## config.mk

```make
export PLATFORM = ihp-sg13g2
export DESIGN_NAME = scs8hd_o311ai_exerciser
export DESIGN_NICKNAME = d
export VERILOG_FILES = /design/src/rtl/scs8hd_exer_pkg.sv /design/src/rtl/scs8hd_exer_settle_ctr.sv /design/src/rtl/scs8hd_o311ai_exerciser.sv
export SDC_FILE = /design/constraint.sdc
export NUM_CORES = 1
export LEC_CHECK = 0
export ABC_CLOCK_PERIOD_IN_PS = 1700
export BUFFER_PORTS_ARGS = -buffer_cell sg13g2_buf_2
export CAP_MARGIN = 20
export CORE_ASPECT_RATIO = 0.9
export CORE_MARGIN = 22
export CORE_UTILIZATION = 40
export DETAILED_ROUTE_END_ITERATION = 10
export GPL_TIMING_DRIVEN = 1
export HOLD_SLACK_MARGIN = 0.05
export MAX_ROUTING_LAYER = Metal4
export RECOVER_POWER = 25
export SLEW_MARGIN = 0
export SYNTH_ARGS = -nofsm -noshare
export SYNTH_HDL_FRONTEND = slang
export SYNTH_SLANG_ARGS = --single-unit
```

## constraint.sdc

```tcl
create_clock -name CLK -period 1.7 [get_ports CLK]
set_clock_uncertainty 0.2 [all_clocks]
set_input_delay 0.085 -clock CLK [delete_from_list [all_inputs] [get_ports CLK]]
set_output_delay 0.085 -clock CLK [all_outputs]
set_load 0.01 [all_outputs]
```

## src/rtl/scs8hd_exer_pkg.sv

```systemverilog
// Shared types, constants and the expected-value function for the o311ai cell exerciser.
// Latency: n/a (package only).
// Backpressure: n/a (package only).
//
// Contents:
//   exer_state_e    - exerciser FSM states
//   VEC_W, NUM_VEC  - cell input vector width and count
//   LAST_VEC        - index of the final vector of a run
//   SETTLE_W        - width of the settle down-counter
//   o311ai_expect() - golden Y for a given input vector
package scs8hd_exer_pkg;

    localparam int VEC_W    = 5;
    localparam int NUM_VEC  = 32;
    localparam int SETTLE_W = 4;

    localparam logic [VEC_W-1:0] LAST_VEC = VEC_W'(NUM_VEC - 1);

    typedef enum logic [1:0] {
        ST_IDLE   = 2'd0,
        ST_SETTLE = 2'd1,
        ST_SAMPLE = 2'd2,
        ST_DONE   = 2'd3
    } exer_state_e;

    // Vector layout is {C1,B1,A3,A2,A1}; Y = !((A1|A2|A3) & B1 & C1).
    function automatic logic o311ai_expect(input logic [VEC_W-1:0] vec);
        return ~((vec[0] | vec[1] | vec[2]) & vec[3] & vec[4]);
    endfunction

endpackage

```

## src/rtl/scs8hd_exer_settle_ctr.sv

```systemverilog
// Loadable down-counter with terminal-count flag, used to time cell settle windows.
// Latency: load/decrement take effect at the next clock edge; tc_o is a decode of the count register.
// Backpressure: none; decrement stops at zero instead of wrapping.
//
// Ports:
//   clk_i       - clock, rising edge
//   rst_n_i     - asynchronous active-low reset (count returns to 0)
//   load_i      - load load_val_i into the counter (has priority over dec_i)
//   load_val_i  - value to load
//   dec_i       - decrement by one when not already zero
//   tc_o        - count is zero
module scs8hd_exer_settle_ctr #(
    parameter int W = 4
) (
    input  logic         clk_i,
    input  logic         rst_n_i,
    input  logic         load_i,
    input  logic [W-1:0] load_val_i,
    input  logic         dec_i,
    output logic         tc_o
);

    logic [W-1:0] cnt_q;
    logic [W-1:0] cnt_d;

    always_comb begin
        cnt_d = cnt_q;
        if (load_i) begin
            cnt_d = load_val_i;
        end else if (dec_i && (cnt_q != '0)) begin
            cnt_d = cnt_q - W'(1);
        end
    end

    always_ff @(posedge clk_i or negedge rst_n_i) begin
        if (!rst_n_i) begin
            cnt_q <= '0;
        end else begin
            cnt_q <= cnt_d;
        end
    end

    assign tc_o = (cnt_q == '0);

endmodule

```

## src/rtl/scs8hd_o311ai_exerciser.sv

```systemverilog
// Walks all 32 input vectors of an o311ai cell, samples Y after a settle window and counts mismatches.
// Latency: a run takes 32*(SETTLE_CYCLES+1) cycles from the accepting edge to DONE; all outputs registered.
// Backpressure: START is ignored while BUSY; no request queuing.
//
// Ports:
//   CLK, RESETB          - clock (rising edge) and asynchronous active-low reset
//   START                - run request, accepted in IDLE or DONE
//   Y_IN                 - Y output of the cell under test
//   A1/A2/A3/B1/C1_OUT   - cell input drives, equal to the current vector {C1,B1,A3,A2,A1}
//   BUSY                 - run in progress
//   DONE                 - run complete, held until the next accepted START
//   PASS                 - no mismatches in the completed run (0 unless DONE)
//   ERR_CNT              - saturating mismatch count
//   FAIL_VLD, FAIL_VEC   - first failing vector of the run; present only when
//                          SCS8HD_EXER_FIRST_FAIL_EN is defined
module scs8hd_o311ai_exerciser
    import scs8hd_exer_pkg::*;
#(
    parameter int SETTLE_CYCLES = 2,
    parameter int ERR_CNT_W     = 6
) (
    input  logic                 CLK,
    input  logic                 RESETB,
    input  logic                 START,
    input  logic                 Y_IN,
    output logic                 A1_OUT,
    output logic                 A2_OUT,
    output logic                 A3_OUT,
    output logic                 B1_OUT,
    output logic                 C1_OUT,
    output logic                 BUSY,
    output logic                 DONE,
    output logic                 PASS,
`ifdef SCS8HD_EXER_FIRST_FAIL_EN
    output logic                 FAIL_VLD,
    output logic [VEC_W-1:0]     FAIL_VEC,
`endif
    output logic [ERR_CNT_W-1:0] ERR_CNT
);

    if (SETTLE_CYCLES < 1 || SETTLE_CYCLES > 15) begin : g_bad_settle
        $error("SETTLE_CYCLES must be in 1..15");
    end

    // The counter is loaded with SETTLE_CYCLES-1 on SETTLE entry; SETTLE exits
    // on the cycle it reads zero, giving exactly SETTLE_CYCLES cycles of hold.
    localparam logic [SETTLE_W-1:0] SETTLE_LOAD = SETTLE_W'(SETTLE_CYCLES - 1);

    exer_state_e          state_q, state_d;
    logic [VEC_W-1:0]     vec_q, vec_d;
    logic [ERR_CNT_W-1:0] err_q, err_d;
    logic                 busy_q, busy_d;
    logic                 done_q, done_d;
    logic                 pass_q, pass_d;
`ifdef SCS8HD_EXER_FIRST_FAIL_EN
    logic                 fail_vld_q, fail_vld_d;
    logic [VEC_W-1:0]     fail_vec_q, fail_vec_d;
`endif

    logic                 ctr_load;
    logic                 ctr_dec;
    logic                 ctr_tc;
    logic                 mismatch;
    logic [ERR_CNT_W-1:0] err_sampled;

    scs8hd_exer_settle_ctr #(
        .W (SETTLE_W)
    ) u_settle_ctr (
        .clk_i      (CLK),
        .rst_n_i    (RESETB),
        .load_i     (ctr_load),
        .load_val_i (SETTLE_LOAD),
        .dec_i      (ctr_dec),
        .tc_o       (ctr_tc)
    );

    // Only meaningful in SAMPLE; vec_q has been held for the full settle window.
    assign mismatch    = (Y_IN != o311ai_expect(vec_q));
    assign err_sampled = (mismatch && !(&err_q)) ? (err_q + ERR_CNT_W'(1)) : err_q;

    always_comb begin
        state_d  = state_q;
        vec_d    = vec_q;
        err_d    = err_q;
        busy_d   = busy_q;
        done_d   = done_q;
        pass_d   = pass_q;
        ctr_load = 1'b0;
        ctr_dec  = 1'b0;
`ifdef SCS8HD_EXER_FIRST_FAIL_EN
        fail_vld_d = fail_vld_q;
        fail_vec_d = fail_vec_q;
`endif

        case (state_q)
            ST_IDLE, ST_DONE: begin
                if (START) begin
                    state_d  = ST_SETTLE;
                    vec_d    = '0;
                    err_d    = '0;
                    busy_d   = 1'b1;
                    done_d   = 1'b0;
                    pass_d   = 1'b0;
                    ctr_load = 1'b1;
`ifdef SCS8HD_EXER_FIRST_FAIL_EN
                    fail_vld_d = 1'b0;
                    fail_vec_d = '0;
`endif
                end
            end

            ST_SETTLE: begin
                if (ctr_tc) begin
                    state_d = ST_SAMPLE;
                end else begin
                    ctr_dec = 1'b1;
                end
            end

            ST_SAMPLE: begin
                err_d = err_sampled;
`ifdef SCS8HD_EXER_FIRST_FAIL_EN
                if (mismatch && !fail_vld_q) begin
                    fail_vld_d = 1'b1;
                    fail_vec_d = vec_q;
                end
`endif
                if (vec_q == LAST_VEC) begin
                    // Drives stay at the last vector while DONE is shown.
                    state_d = ST_DONE;
                    busy_d  = 1'b0;
                    done_d  = 1'b1;
                    pass_d  = (err_sampled == '0);
                end else begin
                    state_d  = ST_SETTLE;
                    vec_d    = vec_q + VEC_W'(1);
                    ctr_load = 1'b1;
                end
            end

            default: begin
                state_d = ST_IDLE;
            end
        endcase
    end

    always_ff @(posedge CLK or negedge RESETB) begin
        if (!RESETB) begin
            state_q <= ST_IDLE;
            vec_q   <= '0;
            err_q   <= '0;
            busy_q  <= 1'b0;
            done_q  <= 1'b0;
            pass_q  <= 1'b0;
        end else begin
            state_q <= state_d;
            vec_q   <= vec_d;
            err_q   <= err_d;
            busy_q  <= busy_d;
            done_q  <= done_d;
            pass_q  <= pass_d;
        end
    end

`ifdef SCS8HD_EXER_FIRST_FAIL_EN
    always_ff @(posedge CLK or negedge RESETB) begin
        if (!RESETB) begin
            fail_vld_q <= 1'b0;
            fail_vec_q <= '0;
        end else begin
            fail_vld_q <= fail_vld_d;
            fail_vec_q <= fail_vec_d;
        end
    end

    assign FAIL_VLD = fail_vld_q;
    assign FAIL_VEC = fail_vec_q;
`endif

    assign A1_OUT  = vec_q[0];
    assign A2_OUT  = vec_q[1];
    assign A3_OUT  = vec_q[2];
    assign B1_OUT  = vec_q[3];
    assign C1_OUT  = vec_q[4];
    assign BUSY    = busy_q;
    assign DONE    = done_q;
    assign PASS    = pass_q;
    assign ERR_CNT = err_q;

endmodule

```

==> results.cfg, run 1 <==
[cells_and_area]
final_area_um2 = 2230
multi_input_area_um2 = 894
most-common-layout-cells = dfrbpq_1 (20), buf_1 (17), o21ai_1 (14), inv_1 (11), a21oi_1 (10)
syn2layout_area_growth_pct = 13.7
layout_commonest_cell = dfrbpq_1
final_cells = 153
drive_above_1_share = 0.0915
final_util = 0.472
seqCellArea_um2 = 980
fill_cells = 292
insertedDiodeCount = 0
nets = 159

[global_route]
grt.total_usage = 0.0565
antenna_found_initial = 0
grt-ovfl-total = 0
grt_pass1_vias = 1028
grt_pass1_wl_um = 5940
grt_max_degree = 9

[floorplan]
initial_core_util = 0.415
dieWidth_um = 118
tap_cells = 0
die_h_um = 110
row_count = 17
die_area_um2 = 13000
io_pins = 18
fp.coreArea_um2 = 4720

[timing]
worst_pin_slew_ps = 282
maxSlewHeadroom = 0.888
whs_ps = 87.3
post-route-min-period_ps = 1430
setup_slack_ps = 274
finalSetupTns_ps = 0
hold_viol_final = 0
period_share = 0.839
slew_viol_final = 0
setup_viol = 0
drv_fanout = 0
fmax_ghz = 0.701
rsz0062_at_grt = no

[route]
drt-vias-per-instance = 6.47
drtAntennaViolNets = 0
first_pass_iters = 4
vias = 990
drt_iter0_markers = 89
drc = 0
wl_um = 3540
wl_per_cell_um = 23.1

[clocking]
cts_tree = built
clk_path_buf_depth = 2
numCtsBuffers = 5
htreeDepth = 2
clock-root-buffer = buf_4
cts.sinks = 20
clk_pin_slew_ps = 40
insertion_delay_ps = 190

[synthesis]
synth_top_flop_cell = dfrbpq_1
synthesis.area_um2 = 1960
syn_avg_cell_area_um2 = 15.7
yosys_warnings = 1
syn-num-nets = 129
ys_seq_area_frac = 0.500
netlist_instances = 125
yosys.area.top_type = dfrbpq_1
synth.distinct_cells = 27
synth_top_area_frac = 0.500
ys_ff_latch = 20
synth_area_leaders = dfrbpq_1 (50%), o21ai_1 (6.5%), a21oi_1 (4.6%)

[place]
pre_cts_slack_ps = 310
dpl_cell_area_um2 = 2140
dp_hpwl_um = 2750
gp_congestion = 0.601
dp.cells = 146
port_buffers = 17

[setup_path]
crit_path_max_fanout = 6
criticalPathCategory = register to register
crit_required_ps = 1570
crit_path_start_kind = register
arrival_ps = 1300
critPathCaptureType = register

[min_path]
worst_hold_path_type = input port to register

[power_and_ir_drop]
power.density_nw_per_um2 = 596
finalPower_mw = 1.33
p_leak_nw = 163
vdd_drop_max_uv = 6160

[run_status]
outcome = complete, no violations

[run]
maxCapViolCount = 0
## layer usage
metal | up-vias | routed length (µm) | global-route usage
Metal1 | 515 | - | -
Metal2 | 456 | 1970 | 0.105
Metal3 | 19 | 1490 | 0.0616
Metal4 | 0 | 73 | 0.000734
Metal5 | - | 0 | -
## critical path, cell delays in order, from the launching register on
cell and delay [ps]:
dfrbpq_1 240, nand2_2 100, o21ai_1 260, nand4_1 230
a21o_1 170, mux2_1 110
## layout make-up
type                    instances  area share
clock buffers                   5      0.0326
inverters                      11      0.0269
multi-input cells              91       0.402
flip-flops and latches         20       0.440
repair buffers                 26      0.0986
## power breakdown
| part | switching [mW] | internal, mW |
|---|---|---|
| logic | 0.188 | 0.139 |
| clock network | 0.100 | 0.108 |
| registers | 0.0581 | 0.734 |
## registers in the layout, summed over array words and instances, names as in the netlist
name and count:
u_settle_ctr.cnt_q 4, ERR_CNT 6, BUSY 1, PASS 1, state_q 2, DONE 1
vec_q 5
## final timing paths
| path | start | to | slack, ps | cells after the start |
|---|---|---|---|---|
| min in group asynchronous | RESETB | u_settle_ctr.cnt_q[2] | 340 | 2 |
| max reg2reg | vec_q[3] | ERR_CNT[2] | 270 | 5 |
| max | vec_q[3] | ERR_CNT[2] | 270 | 5 |
| min | Y_IN | PASS | 90 | 4 |
| max in group asynchronous | RESETB | vec_q[0] | 670 | 3 |
| min reg2reg | u_settle_ctr.cnt_q[3] | u_settle_ctr.cnt_q[3] | 110 | 2 |
## synth_stat cells, drive strengths merged (4+ instances only)
| library cell | n |
|---|---|
| dfrbpq | 20 |
| o21ai | 14 |
| inv | 11 |
| a21oi | 10 |
| nand2 | 10 |
| nand2b | 9 |
| nor2 | 8 |
| nand3 | 5 |
| nand4 | 4 |
## kinds of logic (layout without fill, tap and decap cells)
kind of cell / Yosys count / after routing / share of synthesized area
flops: 20 / 20 / 0.500
mux: 2 / 2 / 0.0185
compound gates: 32 / 32 / 0.163
xor+xnor: 1 / 1 / 0.00741
simple gates: 56 / 56 / 0.268
buf+inv: 14 / 42 / 0.0426
## timing repair
action / 4_1_cts / 5_1_grt
setup buffers: 0 / 0
gates resized for setup: 0 / 0
hold buffers: 2 / 0
hold endpoints to repair: 8 / 0
Power figures use the tool's default switching activity.
==> run 2: changes to the inputs <==
Settings changed: ABC_CLOCK_PERIOD_IN_PS 1700 to 1200.
Clock period 1.7 ns to 1.2 ns, I/O delays scaled along.
==> results.cfg, run 2 (synthesis results as in run 1) <==
[route]
drt_iter0_markers = 64
metal4WireLength_um = 91
drt-vias-per-instance = 5.98
wl_metal2_um = 2150
vias = 1088
drc = 0
wl_um = 3920
first_pass_iters = 4
drtAntennaViolNets = 0
wl_metal3_um = 1690
wl_per_cell_um = 21.5

[power_and_ir_drop]
power.density_nw_per_um2 = 807
finalPower_mw = 2.01
p_sw_frac = 0.265
p_leak_nw = 151
pwr-share-comb = 0.277
p_int_mw = 1.48
pwr-share-clk = 0.171
vdd_drop_max_uv = 7250
sequentialPowerShare = 0.552
power_switching_uw = 534

[clocking]
insertion_delay_ps = 200
cts.sinks = 20
htreeDepth = 2
numCtsBuffers = 5
cts_tree = built
clk_pin_slew_ps = 50
clock-root-buffer = buf_4
clk_path_buf_depth = 2

[place]
dp_hpwl_um = 2970
dp.cells = 165
gp_congestion = 0.612
port_buffers = 17

[cells_and_area]
layout_commonest_cell = buf_1
most-common-layout-cells = buf_1 (38), dfrbpq_1 (15), buf_2 (15), o21ai_1 (14), inv_1 (11)
final_cells = 182
nets = 185
drive_above_1_share = 0.181
largest_reg_flops = 6
insertedDiodeCount = 0
syn2layout_area_growth_pct = 27.2

[global_route]
grt_max_degree = 9
grt-ovfl-total = 0
grt_pass1_vias = 1125
grt.total_usage = 0.0627
grt_pass1_wl_um = 6470
antenna_found_initial = 0

[timing]
hold_viol_final = 0
drv_fanout = 0
whs_ps = 68.9
slew_viol_final = 0
period_share = 1.02
rsz0062_at_grt = yes
worst_pin_slew_ps = 273
setup_slack_ps = -26.0
post-route-min-period_ps = 1230
fmax_ghz = 0.816
setup_viol = 2
maxSlewHeadroom = 0.891

[setup_path]
crit_required_ps = 1080
critPathCaptureType = register
criticalPathCategory = register to register
crit_path_start_kind = register
crit_path_max_fanout = 5
r2r_slack_ps = -30
startpoint = vec_q[0]
r2r_start = vec_q[0]
arrival_ps = 1110

[floorplan]
fp.coreArea_um2 = 4720
tap_cells = 0
initial_core_util = 0.415
io_pins = 18
dieWidth_um = 118
die_h_um = 110
die_area_um2 = 13000
row_count = 17

[run_status]
outcome = finished, violations left
violations = negative setup slack

[min_path]
worst_hold_path_type = input port to register
hp-start = Y_IN

[run]
maxCapViolCount = 0
-- run 2: cell types whose count changed in the layout (fill, tap and decap cells not counted), moves of 2 or more --
cell / delta
dfrbpq_1: -5
buf_1: +21
nor2_2: +2
dfrbpq_2: +5
nor2_1: -2
buf_2: +8
-- run 2: per-layer routing --
metal | global-route usage | vias to the layer above | share of wire
Metal1 | - | 571 | -
Metal2 | 0.120 | 498 | 0.55
Metal3 | 0.0655 | 19 | 0.43
Metal4 | 0.00220 | 0 | 0.023
Metal5 | - | - | 0
-- run 2: worst paths after layout --
| check | cells after the start | endpoint |
|---|---|---|
| max reg2reg | 8 | ERR_CNT[2] |
| min | 5 | PASS |
| min in group asynchronous | 2 | ERR_CNT[4] |
| max in group asynchronous | 3 | u_settle_ctr.cnt_q[3] |
| min reg2reg | 2 | DONE |
| max | 8 | ERR_CNT[2] |
-- run 2: metrics by stage --
stage / TNS, ps / worst slack (ps) / util / area, µm²
2_1_floorplan: -0.681 / -0.681 / - / 1970
3_3_place_gp: 0 / 3.93 / 0.484 / 2290
3_5_place_dp: -38.9 / -38.9 / 0.484 / 2290
4_1_cts: -8.64 / -8.64 / 0.519 / 2450
5_1_grt: -435 / -88.7 / 0.527 / 2490
6_report: -51.7 / -26.0 / 0.527 / 2490
-- run 2: critical path: stages, from the launching register on --
cell      delay [ps]
dfrbpq_2         200
nor3_2            40
o21ai_1           90
buf_2            110
buf_1             70
nand4_1          130
buf_2            130
nor2_2            40
mux2_1            90
-- run 2: power groups by stage --
stage / combinational (mW) / clock [mW] / sequential [mW]
global placement: 0.524 / 0 / 1.11
global route: 0.628 / 0.384 / 1.12
CTS: 0.542 / 0.355 / 1.10
detailed placement: 0.531 / 0 / 1.11
finish: 0.556 / 0.345 / 1.11
floorplan: 0.344 / 0 / 1.12
-- run 2: timing repair --
action,CTS,global route
gates resized for setup,3,6
hold buffers,2,0
pin swaps,6,8
gates cloned,0,0
setup buffers,3,4
setup endpoints to repair,3,12
endpoints found under the hold margin,15,0
-- run 2: cell type report --
class,count,area [µm²]
Clock buffer,8,94.3
Fill cell,280,2230
Inverter,11,59.9
Multi-Input combinational cell,91,924
Sequential cell,20,989
Timing Repair Buffer,52,423
==> run 3: changes to the inputs <==
Settings changed: CORE_ASPECT_RATIO 0.9 to unset.
==> results.cfg, run 3 (synthesis results as in run 1) <==
[route]
drt-vias-per-instance = 5.88
drt_iter0_markers = 78
drtAntennaViolNets = 0
wl_um = 3990
drc = 0
vias = 1070
first_pass_iters = 4
wl_per_cell_um = 21.9

[floorplan]
dieWidth_um = 114
row_count = 18
fp.coreArea_um2 = 4740
initial_core_util = 0.413
tap_cells = 0
io_pins = 18
die_area_um2 = 13000
die_h_um = 114

[clocking]
clk_pin_slew_ps = 40
clk_path_buf_depth = 2
clock-root-buffer = buf_4
numCtsBuffers = 5
htreeDepth = 2
cts.sinks = 20
cts_tree = built
insertion_delay_ps = 190

[setup_path]
r2r_start = vec_q[4]
r2r-end = ERR_CNT[4]
arrival_ps = 1080
rr_worst_depth = 6
criticalPathCategory = register to register
r2r_slack_ps = -10
crit_path_start_kind = register
crit_required_ps = 1070
crit_path_max_fanout = 4
critPathCaptureType = register

[timing]
fmax_ghz = 0.826
post-route-min-period_ps = 1210
rsz0062_at_grt = yes
maxSlewHeadroom = 0.908
setup_viol = 2
whs_ps = 67.1
slew_viol_final = 0
setup_slack_ps = -9.96
period_share = 1.01
drv_fanout = 0
hold_viol_final = 0
worst_pin_slew_ps = 230

[place]
gp_congestion = 0.580
dp.cells = 166
port_buffers = 17
dp_hpwl_um = 2960

[cells_and_area]
largest_reg_flops = 6
final_cells = 182
insertedDiodeCount = 0
drive_above_1_share = 0.181
multi_input_area_um2 = 918
layout_commonest_cell = buf_1
fill_cells = 278
nets = 185
seqCellArea_um2 = 991
most-common-layout-cells = buf_1 (37), dfrbpq_1 (14), o21ai_1 (14), buf_2 (14), inv_1 (11)
final_util = 0.531
syn2layout_area_growth_pct = 28.5

[run_status]
violations = negative setup slack
outcome = finished, violations left

[power_and_ir_drop]
p_leak_nw = 150
vdd_drop_max_uv = 9620
power.density_nw_per_um2 = 809

[global_route]
antenna_found_initial = 0
grt_pass1_vias = 1082
grt_max_degree = 9
grt_pass1_wl_um = 6510
grt-ovfl-total = 0
grt.total_usage = 0.0656

[min_path]
worstHoldPathCells = 4
worst_hold_path_type = input port to register
min_delay_worst_endpoint = PASS
hp-start = Y_IN

[run]
maxCapViolCount = 0
run 3: worst max-delay path by stage:
stage | start | endpoint | slack (ps) | cells after the start
floorplan | vec_q[3] | ERR_CNT[2] | -0.7 | 5
global placement | vec_q[1] | ERR_CNT[2] | 6 | 6
detailed placement | vec_q[1] | ERR_CNT[2] | -20 | 6
CTS | vec_q[1] | ERR_CNT[2] | -10 | 6
global route | vec_q[1] | ERR_CNT[2] | -60 | 6
finish | vec_q[4] | ERR_CNT[4] | -10 | 6
run 3: per-layer routing:
layer   global-route usage  wire, µm  share of wire
Metal3              0.0656      1600           0.40
Metal4                   0       103          0.026
Metal5                   -         0              0
Metal2               0.131      2280           0.57
run 3: report_power, final:
group / internal, mW / switching (mW)
Sequential: 1.05 / 0.0664
Combinational: 0.277 / 0.311
Clock: 0.181 / 0.152
Total: 1.51 / 0.529
run 3: final cells by class:
type	instances	area share
Inverter	11	0.0238
Clock buffer	8	0.0375
Multi-Input combinational cell	91	0.365
Sequential cell	20	0.394
Timing Repair Buffer	52	0.180
run 3: what timing repair did:
action                                 in CTS  in global routing
resized for setup                           2                  8
setup endpoints to repair                   6                 16
endpoints found under the hold margin      14                  0
hold buffers                                2                  0
setup buffers                               2                  4
pin swaps                                   5                 11
run 3: critical path, stage by stage, from the launching register on:
cell,delay (ps)
dfrbpq_2,190
nand2_2,70
o21ai_1,150
buf_1,120
and4_1,190
and3_1,140
nor3_2,30
run 3: metrics by stage:
step | setup TNS, ps | instance area (µm²) | power (mW) | worst slack, ps
finish | -14.4 | 2520 | 2.04 | -9.96
global route | -352 | 2520 | 2.15 | -64.4
CTS | -13.1 | 2470 | 2.03 | -11.2
detailed placement | -31.9 | 2290 | 1.64 | -19.5
global placement | 0 | 2290 | 1.63 | 6.49
floorplan | -0.681 | 1970 | 1.46 | -0.681
